### config.mk
export PLATFORM = ihp-sg13g2
export DESIGN_NAME = loteria_entrada
export DESIGN_NICKNAME = d
export VERILOG_FILES = /design/src/rtl/loteria_entrada.sv
export SDC_FILE = /design/constraint.sdc
export NUM_CORES = 1
export LEC_CHECK = 0
export ABC_AREA = 1
export BUFFER_PORTS_ARGS = -buffer_cell sg13g2_buf_2
export CORE_MARGIN = 17
export CORE_UTILIZATION = 55
export CTS_BUF_LIST = sg13g2_buf_8
export CTS_CLUSTER_DIAMETER = 30
export DETAILED_ROUTE_END_ITERATION = 8
export GPL_TIMING_DRIVEN = 0
export PLACE_DENSITY = 0.73
export SYNTH_ARGS = -nofsm -noshare
export SYNTH_HDL_FRONTEND = slang
export SYNTH_SLANG_ARGS = --single-unit
### constraint.sdc
create_clock -name clk -period 4.94 [get_ports clk]
set_clock_uncertainty 0.15 [all_clocks]
set_input_delay 0.494 -clock clk [delete_from_list [all_inputs] [get_ports clk]]
set_output_delay 0.494 -clock clk [all_outputs]
set_load 0.01 [all_outputs]
### src/rtl/loteria_entrada.sv
// Input conditioner for the Loteria FSM: synchronises and debounces the raw buttons and digit
// switches, turns presses into single-cycle pulses and enforces the digit/finish/clear sequencing.
module loteria_entrada #(
    parameter int DEBOUNCE_CYCLES = 500000,
    parameter int SYNC_STAGES     = 2,
    parameter int MAX_DIGITS      = 5
) (
    input  logic       clk,
    input  logic       reset,
    input  logic       key_insert_n,
    input  logic       key_finish_n,
    input  logic       key_clear_n,
    input  logic [3:0] sw_num,
    output logic       insert_pulse,
    output logic       finish_pulse,
    output logic       clear_pulse,
    output logic [3:0] num_out,
    output logic [2:0] digit_count,
    output logic       err
);

    // The counter only ever needs to hold DEBOUNCE_CYCLES-1 before the level flips.
    localparam int CW = (DEBOUNCE_CYCLES > 1) ? $clog2(DEBOUNCE_CYCLES) : 1;
    localparam logic [CW-1:0] CNT_LAST = CW'(DEBOUNCE_CYCLES - 1);
    localparam logic [2:0]    MAX_CNT  = 3'(MAX_DIGITS);

    localparam int KEY_INSERT = 0;
    localparam int KEY_FINISH = 1;
    localparam int KEY_CLEAR  = 2;

    logic [2:0] raw_keys;
    logic [2:0] press;

    assign raw_keys = {key_clear_n, key_finish_n, key_insert_n};

    genvar gi;
    generate
        for (gi = 0; gi < 3; gi++) begin : g_key
            logic [SYNC_STAGES-1:0] sync_reg;
            logic                   db_reg;
            logic [CW-1:0]          cnt_reg;
            logic                   synced;

            assign synced = sync_reg[SYNC_STAGES-1];

            always_ff @(posedge clk or negedge reset) begin
                if (!reset) begin
                    sync_reg <= '1;
                    db_reg   <= 1'b1;
                    cnt_reg  <= '0;
                end else begin
                    sync_reg <= {sync_reg[SYNC_STAGES-2:0], raw_keys[gi]};
                    if (synced == db_reg) begin
                        cnt_reg <= '0;
                    end else if (cnt_reg == CNT_LAST) begin
                        db_reg  <= synced;
                        cnt_reg <= '0;
                    end else begin
                        cnt_reg <= cnt_reg + CW'(1);
                    end
                end
            end

            // A press is the debounced level about to fall; it is registered on the same edge.
            assign press[gi] = db_reg && !synced && (cnt_reg == CNT_LAST);
        end
    endgenerate

    logic [SYNC_STAGES*4-1:0] sw_sync_reg;
    logic [3:0]               sw_synced;

    always_ff @(posedge clk or negedge reset) begin
        if (!reset) begin
            sw_sync_reg <= '1;
        end else begin
            sw_sync_reg <= {sw_sync_reg[(SYNC_STAGES-1)*4-1:0], sw_num};
        end
    end

    assign sw_synced = sw_sync_reg[SYNC_STAGES*4-1 -: 4];

    logic       insert_pulse_reg;
    logic       finish_pulse_reg;
    logic       clear_pulse_reg;
    logic [3:0] num_out_reg;
    logic [2:0] digit_count_reg;
    logic       err_reg;
    logic       locked_reg;

    // Coinciding events resolve clear > finish > insert; losers are simply dropped.
    always_ff @(posedge clk or negedge reset) begin
        if (!reset) begin
            insert_pulse_reg <= 1'b0;
            finish_pulse_reg <= 1'b0;
            clear_pulse_reg  <= 1'b0;
            num_out_reg      <= 4'd0;
            digit_count_reg  <= 3'd0;
            err_reg          <= 1'b0;
            locked_reg       <= 1'b0;
        end else begin
            insert_pulse_reg <= 1'b0;
            finish_pulse_reg <= 1'b0;
            clear_pulse_reg  <= 1'b0;
            if (press[KEY_CLEAR]) begin
                clear_pulse_reg <= 1'b1;
                digit_count_reg <= 3'd0;
                num_out_reg     <= 4'd0;
                err_reg         <= 1'b0;
                locked_reg      <= 1'b0;
            end else if (press[KEY_FINISH]) begin
                if (digit_count_reg == MAX_CNT && !locked_reg) begin
                    finish_pulse_reg <= 1'b1;
                    locked_reg       <= 1'b1;
                end
            end else if (press[KEY_INSERT]) begin
                if (!locked_reg && digit_count_reg != MAX_CNT) begin
                    if (sw_synced > 4'd9) begin
                        err_reg <= 1'b1;
                    end else begin
                        num_out_reg      <= sw_synced;
                        insert_pulse_reg <= 1'b1;
                        digit_count_reg  <= digit_count_reg + 3'd1;
                        err_reg          <= 1'b0;
                    end
                end
            end
        end
    end

    assign insert_pulse = insert_pulse_reg;
    assign finish_pulse = finish_pulse_reg;
    assign clear_pulse  = clear_pulse_reg;
    assign num_out      = num_out_reg;
    assign digit_count  = digit_count_reg;
    assign err          = err_reg;

endmodule

* Yosys cells after proc, flatten, opt, wreduce, memory -nomap -nowiden
Cells that the tools add are included.
** Cells by class
- Add/subtract/negate cells :: 4
- $lt $le $gt $ge :: 1
- Eq/ne operators :: 10
- Mux-type cells :: 33
- Bitwise gates (word level) :: 3
- Reduce and logical (&&, ||, !) cells :: 22
** Operators with widths (count)
- $mux W19 :: 6
- $add A19 B1 Y19 const B :: 3
- $eq A19 B19 Y1 const B :: 3
- $mux W4 :: 5
- $mux W1 :: 17
- $mux W3 :: 5
- $logic_and A1 B1 Y1 :: 8
- $reduce_and A2 Y1 :: 4
- $reduce_bool A2 Y1 :: 4
- $gt A4 B4 Y1 const B :: 1
- $logic_not A1 Y1 :: 4
- $reduce_and A4 Y1 :: 1
- $add A3 B1 Y3 const B :: 1
- $eq A1 B1 Y1 :: 3
- $eq A3 B3 Y1 const B :: 1
- $ne A3 B3 Y1 const B :: 1
- $not A1 Y1 :: 3
- $reduce_and A3 Y1 :: 1
- $ne A2 B1 Y1 const B :: 1
- $ne A2 B2 Y1 const B :: 1
** Storage, ports and cells
- Flip-flop bits (word level) :: 86
- Bits of input ports :: 9
- Output and inout bits :: 11
- Word-level logic and storage cells :: 90

* Longest topological paths before layout
Gate-level depths: netlist of the first run.
- Depth in word-level cells :: 6
- Mapped depth :: 13
- Gate-level depth less buffers :: 13

* Worst setup path before layout of the first run
OpenSTA, ideal clock, no wires.
- Kind :: register -> register
- Start point :: register g_key[2].cnt_reg[0]
- End point :: register g_key[2].cnt_reg[17]
- Setup time :: 0.121 ns
- Arrival :: 1.365 ns
- Data required time :: 4.669 ns
- Slack :: 3.305 ns
- Stages on the path, launching flop included :: 11
- Path buffers :: 0
- Period minus slack after synthesis :: 1.635 ns
- Cell sequence :: dfrbpq_1 nand3_1 nor3_2 nand4_1 nor3_2 nand4_1 nor3_2 nand3_1 nand2_1 nand2_1 nor2b_1
** On the way
- Cells in the longest elaborated chain, start to end :: 3
- Elaborated cells on any way between the ends :: 4
- Those cells by class :: add/sub (1); eq/ne (1); mux (2)
** RTL lines
- start, declared :: RTL line 41 : logic [CW-1:0] cnt_reg;
- start signal, assigned :: RTL line 59 : cnt_reg <= cnt_reg + CW'(1);
- $add A19 B1 Y19 / $eq A19 B19 Y1 (equally long branches) :: RTL line 59, 55
- $mux W19 (*) :: RTL line 55 : end else if (cnt_reg == CNT_LAST) begin
- $mux W19 (*) :: RTL line 53 : if (synced == db_reg) begin
Mark *: on every way between the ends. The rest lies on a longest branch, timed or not.
A chain may end at the register's enable or synchronous reset.

* Final worst setup path of the first run
- Start point :: register g_key[1].cnt_reg[0]
- End point :: register g_key[1].cnt_reg[18]
** On the way
- Cells in the longest elaborated chain, start to end :: 3
- Elaborated cells on any way between the ends :: 4
- Those cells by class :: add/sub (1); eq/ne (1); mux (2)
** RTL lines (RTL line)
- start, declared :: 41
- start signal, assigned :: 59
- $add A19 B1 Y19 / $eq A19 B19 Y1 (equally long branches) :: 59, 55
- $mux W19 (*) :: 55
- $mux W19 (*) :: 53
Marked as above.

==> results of run 1 <==
-- final cells by class --
type	instances	area, sq um
Inverter	82	446
Timing Repair Buffer	37	303
Fill cell	612	4530
Buffer	3	21.8
Multi-Input combinational cell	269	2390
Clock inverter	10	54.4
Clock buffer	17	401
Sequential cell	86	4210
-- cells by family (layout without fill, tap and decap cells) --
family | Yosys count | in the layout | share of synthesized area
AND/OR/NAND/NOR | 246 | 246 | 0.305
flip-flops | 86 | 86 | 0.596
buffers and inverters | 85 | 149 | 0.0662
XOR/XNOR | 5 | 5 | 0.0103
AO/OA/AOI/OAI | 18 | 18 | 0.0231
-- synth_stat cells --
cell type	n	area share
dfrbpq_1	86	0.60
inv_1	82	0.063
nor2_1	72	0.074
nor3_1	55	0.071
nand2_1	36	0.037
nand4_1	22	0.034
nand3_1	20	0.026
nor4_1	15	0.023
o21ai_1	12	0.015
nor2b_1	10	0.013
a21oi_1	6	0.0077
nor3_2	6	0.014
nand2b_1	4	0.0051
and2_1	3	0.0038
buf_1	3	0.0031
xor2_1	3	0.0062
nand3b_1	2	0.0036
xnor2_1	2	0.0041
and3_1	1	0.0018
-- cells in the final DEF (no fill, tap or decap) --
master	netlist	final
nor2_1	72	72
a21oi_1	6	6
inv_1	82	92
xnor2_1	2	2
nand2_1	36	36
nor2b_1	10	10
and3_1	1	1
nand3b_1	2	2
nand2b_1	4	4
dfrbpq_1	86	86
buf_8	0	17
buf_1	3	21
nor4_1	15	15
nand3_1	20	20
buf_2	0	19
xor2_1	3	3
o21ai_1	12	12
nor3_1	55	55
nand4_1	22	22
nor3_2	6	6
and2_1	3	3
-- per-stage QoR --
stage	cell area, sq um	utilization
floorplan	7070	-
global placement	7250	0.586
detailed placement	7380	0.597
CTS	7830	0.633
global route	7830	0.633
finish	7830	0.633
-- worst paths after layout --
| kind | start | to | slack (ns) | depth (start not counted) |
|---|---|---|---|---|
| max | g_key[1].cnt_reg[0] | g_key[1].cnt_reg[18] | 2.98 | 11 |
| min | sw_sync_reg[2] | sw_sync_reg[6] | 0.04 | 0 |
| max reg2reg | g_key[1].cnt_reg[0] | g_key[1].cnt_reg[18] | 2.98 | 11 |
| min reg2reg | sw_sync_reg[2] | sw_sync_reg[6] | 0.04 | 0 |
| max in group asynchronous | reset | num_out[2] | 3.56 | 5 |
| min in group asynchronous | reset | g_key[0].cnt_reg[16] | 0.66 | 3 |
-- worst reg2reg max path, stage delays in order (launching register included) --
cell	delay, ns
dfrbpq_1	0.21
nand2_1	0.09
nor2b_1	0.12
nand2_1	0.07
nor2b_1	0.19
nand4_1	0.16
nor3_1	0.23
nand4_1	0.18
nor3_1	0.22
nand4_1	0.14
nand2_1	0.06
nor2b_1	0.03
-- report_power, final --
group	switching, mW	internal, mW
clock network	0.177	0.256
registers	0.00360	0.949
logic	0.0182	0.00766
-- metal layers --
| layer | GRT usage | vias to the layer above | part of all wire |
|---|---|---|---|
| Metal5 | 0 | - | 0 |
| Metal4 | 0 | 0 | 0.023 |
| Metal3 | 0.114 | 36 | 0.43 |
| Metal2 | 0.176 | 1275 | 0.54 |
| Metal1 | - | 1629 | - |
==> summary.txt, run 1 <==
Status
  – Status: finished with violations
  – Failing checks: fanout limit

Clock tree
  – Clock root buffer: buf_8
  – Setup bufs post-CTS: 0
  – Max Root-Sink Buffers: 2
  – CTS Sinks: 86
  – # hold bufs at CTS: 0
  – Worst-path clk slew: 0.03 ns
  – Clk Latency, worst-skew pair: 0.23 ns
  – Total CTS buffers: 17
  – TritonCTS clock tree: done
  – H-tree levels: 4
  – PostCTS Resize Cnt: 0

STA
  – Tmin final: 1.96 ns
  – Crit path setup slack, layout: 2.98 ns
  – Final hold violation count: 0
  – TNS Setup: 0 ns
  – Slew HR: 0.878
  – Final setup vio count: 0
  – Worst-Margin Slew: 0.305 ns
  – Max Freq: 510 MHz
  – Max-fanout violation count: 1
  – Hold slack: 0.0424 ns
  – Period utilization: 0.397
  – RSZ-0062 raised after global routing: no
  – Final Max Tran Viols: 0

Die
  – Row count: 29
  – Starting Density: 0.572
  – Die W: 147 microns
  – Tap cells: 0
  – Die H: 147 microns
  – Io pins: 20
  – CORE AREA: 12400 sq um
  – Full die area: 21700 sq um

Worst hold path
  – Worst Hold Class: reg -> reg

Final layout
  – Max FFs per register: 57
  – Syn-to-layout area delta: 10.7%
  – Non-filler instance count after layout: 504
  – N_diodes: 0
  – Share of layout cells above drive strength 1: 0.0833
  – # nets final: 505

Routing
  – DR DRC count: 0
  – Routed via count: 2940
  – DR pass1 iterations: 4
  – Routed len/inst: 20.1 microns
  – Final ANT Viol Nets: 0
  – Routed wl Metal3: 4400 microns
  – Vias per inst: 5.83
  – Routed Metal2 length: 5520 microns
  – Metal4 WL post-DR: 229 microns
  – DR iter-0 viols: 142
  – Routed Wire Length: 10100 microns

Placement
  – Placement Setup Slack: 2.99 ns
  – Post-DP HPWL: 7720 microns
  – Placed Instances: 477
  – GPL Wtd Cong: 0.474
  – Number of I/O port buffers: 19

Global routing
  – Vias in the first global route: 3031
  – Overflow after GRT: 0
  – Largest net degree at the start of global routing: 17
  – First-pass GRT wire length: 17600 microns
  – Tot GR Track Use: 0.0709
  – Initial antenna violation count: 0

Power and ir drop
  – Worst VDD drop: 0.00326 V
  – Lkg Pwr: 321 nW
  – Tot Pwr: 1.41 mW
  – Power Dens Cells: 180 nW/um^2

Flow run
  – Max Cap Viol: 0

Synth
  – Mapped Avg Cell Area: 16.1 sq um
  – Register area share after synthesis: 0.596
  – Syn Std Cell Area: 7070 sq um
  – Syn nets: 449
  – Seq cells post-synth: 86
  – Yosys warnings: 1
  – Mapped Cells: 440
  – Library cells used by synthesis: 19

Setup path
  – Crit-path max FO: 5
  – CP Cell Sequence: nand2_1 > nor2b_1 > nand2_1 > nor2b_1 > nand4_1 > nor3_1 > nand4_1 > nor3_1 > nand4_1 > nand2_1 > nor2b_1
  – Crit-path slowest cell: nor3_1
  – CP required: 4.90 ns
  – Worst path bufs/invs: 0
  – Kind of critical path: reg -> reg
  – Worst setup EP type: register
  – Delay-heaviest family, CP: simple AND/OR/NAND/NOR gates
  – Max incr delay on CP: 0.23 ns
  – CP Launch Type: register
  – WP data arrival: 1.93 ns
No activity file was read; power rests on OpenSTA's default activity.
==> run 2: changes to the inputs <==
--- a/config.mk
+++ b/config.mk
@@ -13,7 +13,7 @@
 export CTS_CLUSTER_DIAMETER = 30
 export DETAILED_ROUTE_END_ITERATION = 8
 export GPL_TIMING_DRIVEN = 0
-export PLACE_DENSITY = 0.73
+export PLACE_DENSITY = 0.76
 export SYNTH_ARGS = -nofsm -noshare
 export SYNTH_HDL_FRONTEND = slang
 export SYNTH_SLANG_ARGS = --single-unit
==> constraint.sdc (replaced) <==
create_clock -name clk -period 1.77 [get_ports clk]
set_clock_uncertainty 0.15 [all_clocks]
set_input_delay 0.177 -clock clk [delete_from_list [all_inputs] [get_ports clk]]
set_output_delay 0.177 -clock clk [all_outputs]
set_load 0.01 [all_outputs]
==> summary.txt, run 2 (synthesized netlist as in run 1, its figures left out) <==
Clock tree
  – H-tree levels: 4 (unchanged)
  – CTS Sinks: 86 (unchanged)
  – TritonCTS clock tree: done (unchanged)
  – Clock root buffer: buf_8 (unchanged)
  – Total CTS buffers: 17 (unchanged)
  – Clk Latency, worst-skew pair: 0.23 ns (about the same)
  – Worst-path clk slew: 0.03 ns (about the same)
  – Max Root-Sink Buffers: 2 (unchanged)

STA
  – Tmin final: 1.76 ns (was 1.96 ns)
  – Period utilization: 0.997 (was 0.397)
  – Slew HR: 0.902 (was 0.878)
  – Final Max Tran Viols: 0 (unchanged)
  – Crit path setup slack, layout: 0.00596 ns (was 2.98 ns)
  – Final setup vio count: 0 (unchanged)
  – Max Freq: 567 MHz (was 510 MHz)
  – Hold slack: 0.0432 ns (was 0.0424 ns)
  – RSZ-0062 raised after global routing: yes (was no)
  – Max-fanout violation count: 1 (unchanged)
  – Worst-Margin Slew: 0.245 ns (was 0.305 ns)
  – Final hold violation count: 0 (unchanged)

Global routing
  – Overflow after GRT: 0 (unchanged)
  – First-pass GRT wire length: 18700 microns (was 17600 microns)
  – Initial antenna violation count: 0 (unchanged)
  – Tot GR Track Use: 0.0748 (was 0.0709)
  – Largest net degree at the start of global routing: 17 (unchanged)
  – Vias in the first global route: 3174 (was 3031)

Final layout
  – Most common cell after layout, fill and taps aside: inv_1 (unchanged)
  – # nets final: 551 (was 505)
  – Most frequent cells in the layout: inv_1, dfrbpq_1, nor2_1 (unchanged)
  – Syn-to-layout area delta: 18.5% (was 10.7%)
  – Share of layout cells above drive strength 1: 0.151 (was 0.0833)
  – N_diodes: 0 (unchanged)
  – Non-filler instance count after layout: 550 (was 504)
  – Max FFs per register: 57 (unchanged)

Routing
  – DR iter-0 viols: 251 (was 142)
  – Routed wl Metal3: 4560 microns (was 4400 microns)
  – Metal4 WL post-DR: 457 microns (was 229 microns)
  – DR DRC count: 0 (unchanged)
  – Final ANT Viol Nets: 0 (unchanged)
  – Routed Metal2 length: 6780 microns (was 5520 microns)
  – Routed len/inst: 21.4 microns (was 20.1 microns)
  – Routed via count: 3265 (was 2940)
  – Vias per inst: 5.94 (was 5.83)
  – DR pass1 iterations: 4 (unchanged)
  – Routed Wire Length: 11800 microns (was 10100 microns)

Power and ir drop
  – Switch Pwr: 0.564 mW (was 0.199 mW)
  – Seq pwr share: 0.672 (was 0.674)
  – Sw Share: 0.142 (was 0.141)
  – Clk pwr share: 0.306 (was 0.307)
  – Power Dens Cells: 473 nW/um^2 (was 180 nW/um^2)
  – Internal cell power: 3.40 mW (was 1.21 mW)
  – Tot Pwr: 3.96 mW (was 1.41 mW)
  – Worst VDD drop: 0.00683 V (was 0.00326 V)
  – Gate power share: 0.022 (was 0.018)
  – Lkg Pwr: 291 nW (was 321 nW)

Setup path
  – Crit-path max FO: 5 (unchanged)
  – CP Launch Type: register (unchanged)
  – Kind of critical path: reg -> reg (unchanged)
  – WP data arrival: 1.72 ns (was 1.93 ns)
  – CP required: 1.73 ns (was 4.90 ns)
  – Worst setup EP type: register (unchanged)

Die
  – Die W: 147 microns (unchanged)
  – Row count: 29 (unchanged)
  – Full die area: 21700 sq um (unchanged)
  – Tap cells: 0 (unchanged)
  – Die H: 147 microns (unchanged)
  – CORE AREA: 12400 sq um (unchanged)
  – Starting Density: 0.572 (unchanged)
  – Io pins: 20 (unchanged)

Placement
  – Post-DP HPWL: 7970 microns (was 7720 microns)
  – Placed Instances: 477 (unchanged)
  – GPL Wtd Cong: 0.476 (was 0.474)
  – Number of I/O port buffers: 19 (unchanged)
  – Placement Setup Slack: -0.182 ns (was 2.99 ns)

Status
  – Failing checks: fanout limit (unchanged)
  – Status: finished with violations (unchanged)

Worst hold path
  – Worst Hold Class: reg -> reg (unchanged)

Flow run
  – Max Cap Viol: 0 (unchanged)
## run 2: cell types whose count changed in the layout (fill, tap and decap cells not counted), moves of 5 or more
cell           before  now
buf_1              21   58
dfrbpq_1           86   78
dfrbpq_2            0    8
dlygate4sd3_1       0    7
nand2_1            36   30
nand2_2             0    6
nor2_1             72   64
nor2_2              0    8
nor2b_1            10    5
nor2b_2             0    5
nor3_1             55   49
nor3_2              6   12
## run 2: metrics by stage
| stage | TNS [ns] | util | cell area (sq um) |
|---|---|---|---|
| detailed placement | -1.38 | 0.597 | 7380 |
| global placement | -0.715 | 0.586 | 7250 |
| floorplan | 0 | - | 7070 |
| CTS | 0 | 0.656 | 8110 |
| finish | 0 | 0.678 | 8380 |
| global route | -0.848 | 0.678 | 8380 |
## run 2: repair_timing
| action | in CTS | in global routing |
|---|---|---|
| setup endpoints to repair | 16 | 27 |
| cloned | 0 | 0 |
| setup buffers | 15 | 25 |
| pin swaps | 9 | 28 |
| resized for setup | 8 | 32 |
| hold buffers | 7 | 0 |
| endpoints found under the hold margin | 7 | 0 |
## run 2: metal layers
metal | up-vias | global-route usage | share of wire
Metal1 | 1728 | - | -
Metal2 | 1452 | 0.200 | 0.57
Metal3 | 85 | 0.108 | 0.39
Metal4 | 0 | 0.00191 | 0.039
Metal5 | - | 0 | 0
## run 2: power by group through the flow
stage | clock network [mW] | registers (mW) | logic [mW]
after detailed placement | 0 | 2.68 | 0.0739
after global placement | 0 | 2.68 | 0.0619
after floorplan | 0 | 2.68 | 0.0259
after CTS | 1.24 | 2.66 | 0.0841
final | 1.21 | 2.66 | 0.0883
after global routing | 1.33 | 2.66 | 0.0983
## run 2: final timing paths
path	to	cells after the start	start	slack, ns
worst max-delay path	g_key[0].cnt_reg[18]	9	g_key[0].cnt_reg[0]	0.006
min in group asynchronous	g_key[2].sync_reg[0]	2	reset	0.12
worst min-delay path	sw_sync_reg[7]	0	sw_sync_reg[3]	0.04
worst max register to register	g_key[0].cnt_reg[18]	9	g_key[0].cnt_reg[0]	0.006
max in group asynchronous	g_key[1].sync_reg[1]	4	reset	0.79
worst min register to register	sw_sync_reg[7]	0	sw_sync_reg[3]	0.04
## run 2: final cells by class
cell class | instances | area [sq um]
Clock buffer | 17 | 401
Fill cell | 593 | 3980
Timing Repair Buffer | 83 | 704
Multi-Input combinational cell | 269 | 2520
Inverter | 82 | 452
Sequential cell | 86 | 4230
Buffer | 3 | 21.8
Clock inverter | 10 | 54.4
## run 2: critical path, stage by stage (launching register included)
cell	delay [ns]
dfrbpq_2	0.19
nand3_1	0.14
nor3_2	0.14
nand4_1	0.17
nor3_2	0.17
nand4_1	0.19
nor3_2	0.20
nand3_1	0.17
nand2_2	0.06
a21oi_2	0.06
==> run 3: changes to the inputs <==
==> constraint.sdc (replaced) <==
create_clock -name clk -period 1.77 [get_ports clk]
set_clock_uncertainty 0.15 [all_clocks]
set_input_delay 0.354 -clock clk [delete_from_list [all_inputs] [get_ports clk]]
set_output_delay 0.354 -clock clk [all_outputs]
set_load 0.01 [all_outputs]
==> summary.txt, run 3 (synthesized netlist as in run 1, its figures left out) <==
Status
  – Status: finished with violations (unchanged)
  – Failing checks: fanout limit (unchanged)

Setup path
  – Delay-heaviest family, CP: simple AND/OR/NAND/NOR gates (unchanged)
  – CP Launch Type: register (unchanged)
  – Worst setup EP type: register (unchanged)
  – Kind of critical path: reg -> reg (unchanged)
  – Worst path bufs/invs: 0 (unchanged)
  – CP required: 1.73 ns (about the same)
  – Crit-path max FO: 5 (unchanged)
  – Crit-path slowest cell: nor3_2 (unchanged)
  – CP Cell Sequence: nand3_1 > nor3_2 > nand4_1 > nor3_2 > nand4_1 > nor3_2 > nand3_1 > nand2_2 > a21oi_2 (unchanged)
  – WP data arrival: 1.72 ns (about the same)
  – Most used cell, CP: nor3_2 (unchanged)
  – Max incr delay on CP: 0.20 ns (about the same)

STA
  – Hold slack: 0.0432 ns (about the same)
  – Period utilization: 0.996 (was 0.997)
  – RSZ-0062 raised after global routing: yes (unchanged)
  – Final setup vio count: 0 (unchanged)
  – Final hold violation count: 0 (unchanged)
  – Max-fanout violation count: 1 (unchanged)
  – Tmin final: 1.76 ns (about the same)
  – Slew HR: 0.902 (about the same)
  – Worst-Margin Slew: 0.245 ns (about the same)
  – Max Freq: 567 MHz (about the same)
  – Final Max Tran Viols: 0 (unchanged)

Placement
  – Number of I/O port buffers: 19 (unchanged)
  – GPL Wtd Cong: 0.476 (unchanged)
  – Post-DP HPWL: 7970 microns (unchanged)
  – Placed Instances: 477 (unchanged)

Final layout
  – Most frequent cells in the layout: inv_1, dfrbpq_1, nor2_1 (unchanged)
  – # nets final: 544 (was 551)
  – Share of layout cells above drive strength 1: 0.153 (was 0.151)
  – N_diodes: 0 (unchanged)
  – Most common cell after layout, fill and taps aside: inv_1 (unchanged)
  – Max FFs per register: 57 (unchanged)
  – Syn-to-layout area delta: 16.9% (was 18.5%)
  – Core Util, Final: 0.669 (was 0.678)
  – Non-filler instance count after layout: 543 (was 550)

Clock tree
  – H-tree levels: 4 (unchanged)
  – Worst-path clk slew: 0.03 ns (about the same)
  – # hold bufs at CTS: 0 (was 7)
  – Total CTS buffers: 17 (unchanged)
  – CTS Sinks: 86 (unchanged)
  – TritonCTS clock tree: done (unchanged)
  – Max Root-Sink Buffers: 2 (unchanged)
  – Clock root buffer: buf_8 (unchanged)
  – Clk Latency, worst-skew pair: 0.23 ns (about the same)

Routing
  – Routed Wire Length: 11700 microns (was 11800 microns)
  – DR iter-0 viols: 226 (was 251)
  – Routed Metal2 length: 6640 microns (was 6780 microns)
  – DR DRC count: 0 (unchanged)
  – Routed len/inst: 21.5 microns (was 21.4 microns)
  – DR pass1 iterations: 4 (unchanged)
  – Routed via count: 3236 (was 3265)
  – Final ANT Viol Nets: 0 (unchanged)
  – Metal4 WL post-DR: 494 microns (was 457 microns)
  – Routed wl Metal3: 4540 microns (was 4560 microns)
  – Vias per inst: 5.96 (was 5.94)

Die
  – Die W: 147 microns (unchanged)
  – Starting Density: 0.572 (unchanged)
  – Full die area: 21700 sq um (unchanged)
  – CORE AREA: 12400 sq um (unchanged)
  – Die H: 147 microns (unchanged)
  – Row count: 29 (unchanged)
  – Io pins: 20 (unchanged)
  – Tap cells: 0 (unchanged)

Power and ir drop
  – Tot Pwr: 3.96 mW (about the same)
  – Worst VDD drop: 0.00533 V (was 0.00683 V)
  – Lkg Pwr: 295 nW (was 291 nW)
  – Power Dens Cells: 478 nW/um^2 (was 473 nW/um^2)

Worst hold path
  – Worst Hold Class: reg -> reg (unchanged)

Global routing
  – Overflow after GRT: 0 (unchanged)
  – First-pass GRT wire length: 18500 microns (was 18700 microns)
  – Initial antenna violation count: 0 (unchanged)
  – Largest net degree at the start of global routing: 17 (unchanged)
  – Tot GR Track Use: 0.0742 (was 0.0748)
  – Vias in the first global route: 3159 (was 3174)

Flow run
  – Max Cap Viol: 0 (unchanged)
run 3: what timing repair did:
action	4_1_cts	5_1_grt
gates resized for setup	8	32
pin swaps	9	28
setup buffers	15	25
setup endpoints to repair	16	27
run 3: path summary, 6_finish.rpt:
check	end	cells past startpoint	start	slack, ns
min in group asynchronous	g_key[2].sync_reg[0]	2	reset	0.29
min	sw_sync_reg[7]	0	sw_sync_reg[3]	0.04
max reg2reg	g_key[0].cnt_reg[18]	9	g_key[0].cnt_reg[0]	0.007
min reg2reg	sw_sync_reg[7]	0	sw_sync_reg[3]	0.04
max	g_key[0].cnt_reg[18]	9	g_key[0].cnt_reg[0]	0.007
max in group asynchronous	g_key[1].sync_reg[1]	4	reset	0.62
run 3: cell type report:
cell class | instances | area, sq um
sequential | 86 | 4230
fill | 605 | 4100
multi-input combinational | 269 | 2520
timing repair buffer | 76 | 590
inverter | 82 | 452
clock buffer | 17 | 401
clock inverter | 10 | 54.4
buffer | 3 | 21.8
run 3: worst reg2reg max path: cells and delay by family (launching register included):
family          cells  stage delay [ns]
compound gates      1             0.06
simple gates        8             1.24
flops               1             0.19
run 3: layer usage:
metal	share of wire	vias up	track usage
Metal5	0	-	0
Metal4	0.042	0	0.00212
Metal3	0.39	84	0.108
Metal2	0.57	1436	0.198
Metal1	-	1716	-
run 3: report_power, final:
part | internal (mW) | switching, mW | total (mW)
sequential | 2.65 | 0.0104 | 2.66
combinational | 0.0237 | 0.0551 | 0.0788
clock | 0.716 | 0.499 | 1.22
run 3: metrics by stage:
step	TNS (ns)	area (sq um)	setup WS (ns)
floorplan	0	7070	0.135
global placement	-1.42	7250	-0.122
detailed placement	-1.38	7380	-0.182
CTS	0	7990	0.00169
global route	-0.844	8270	-0.119
finish	0	8270	0.00726
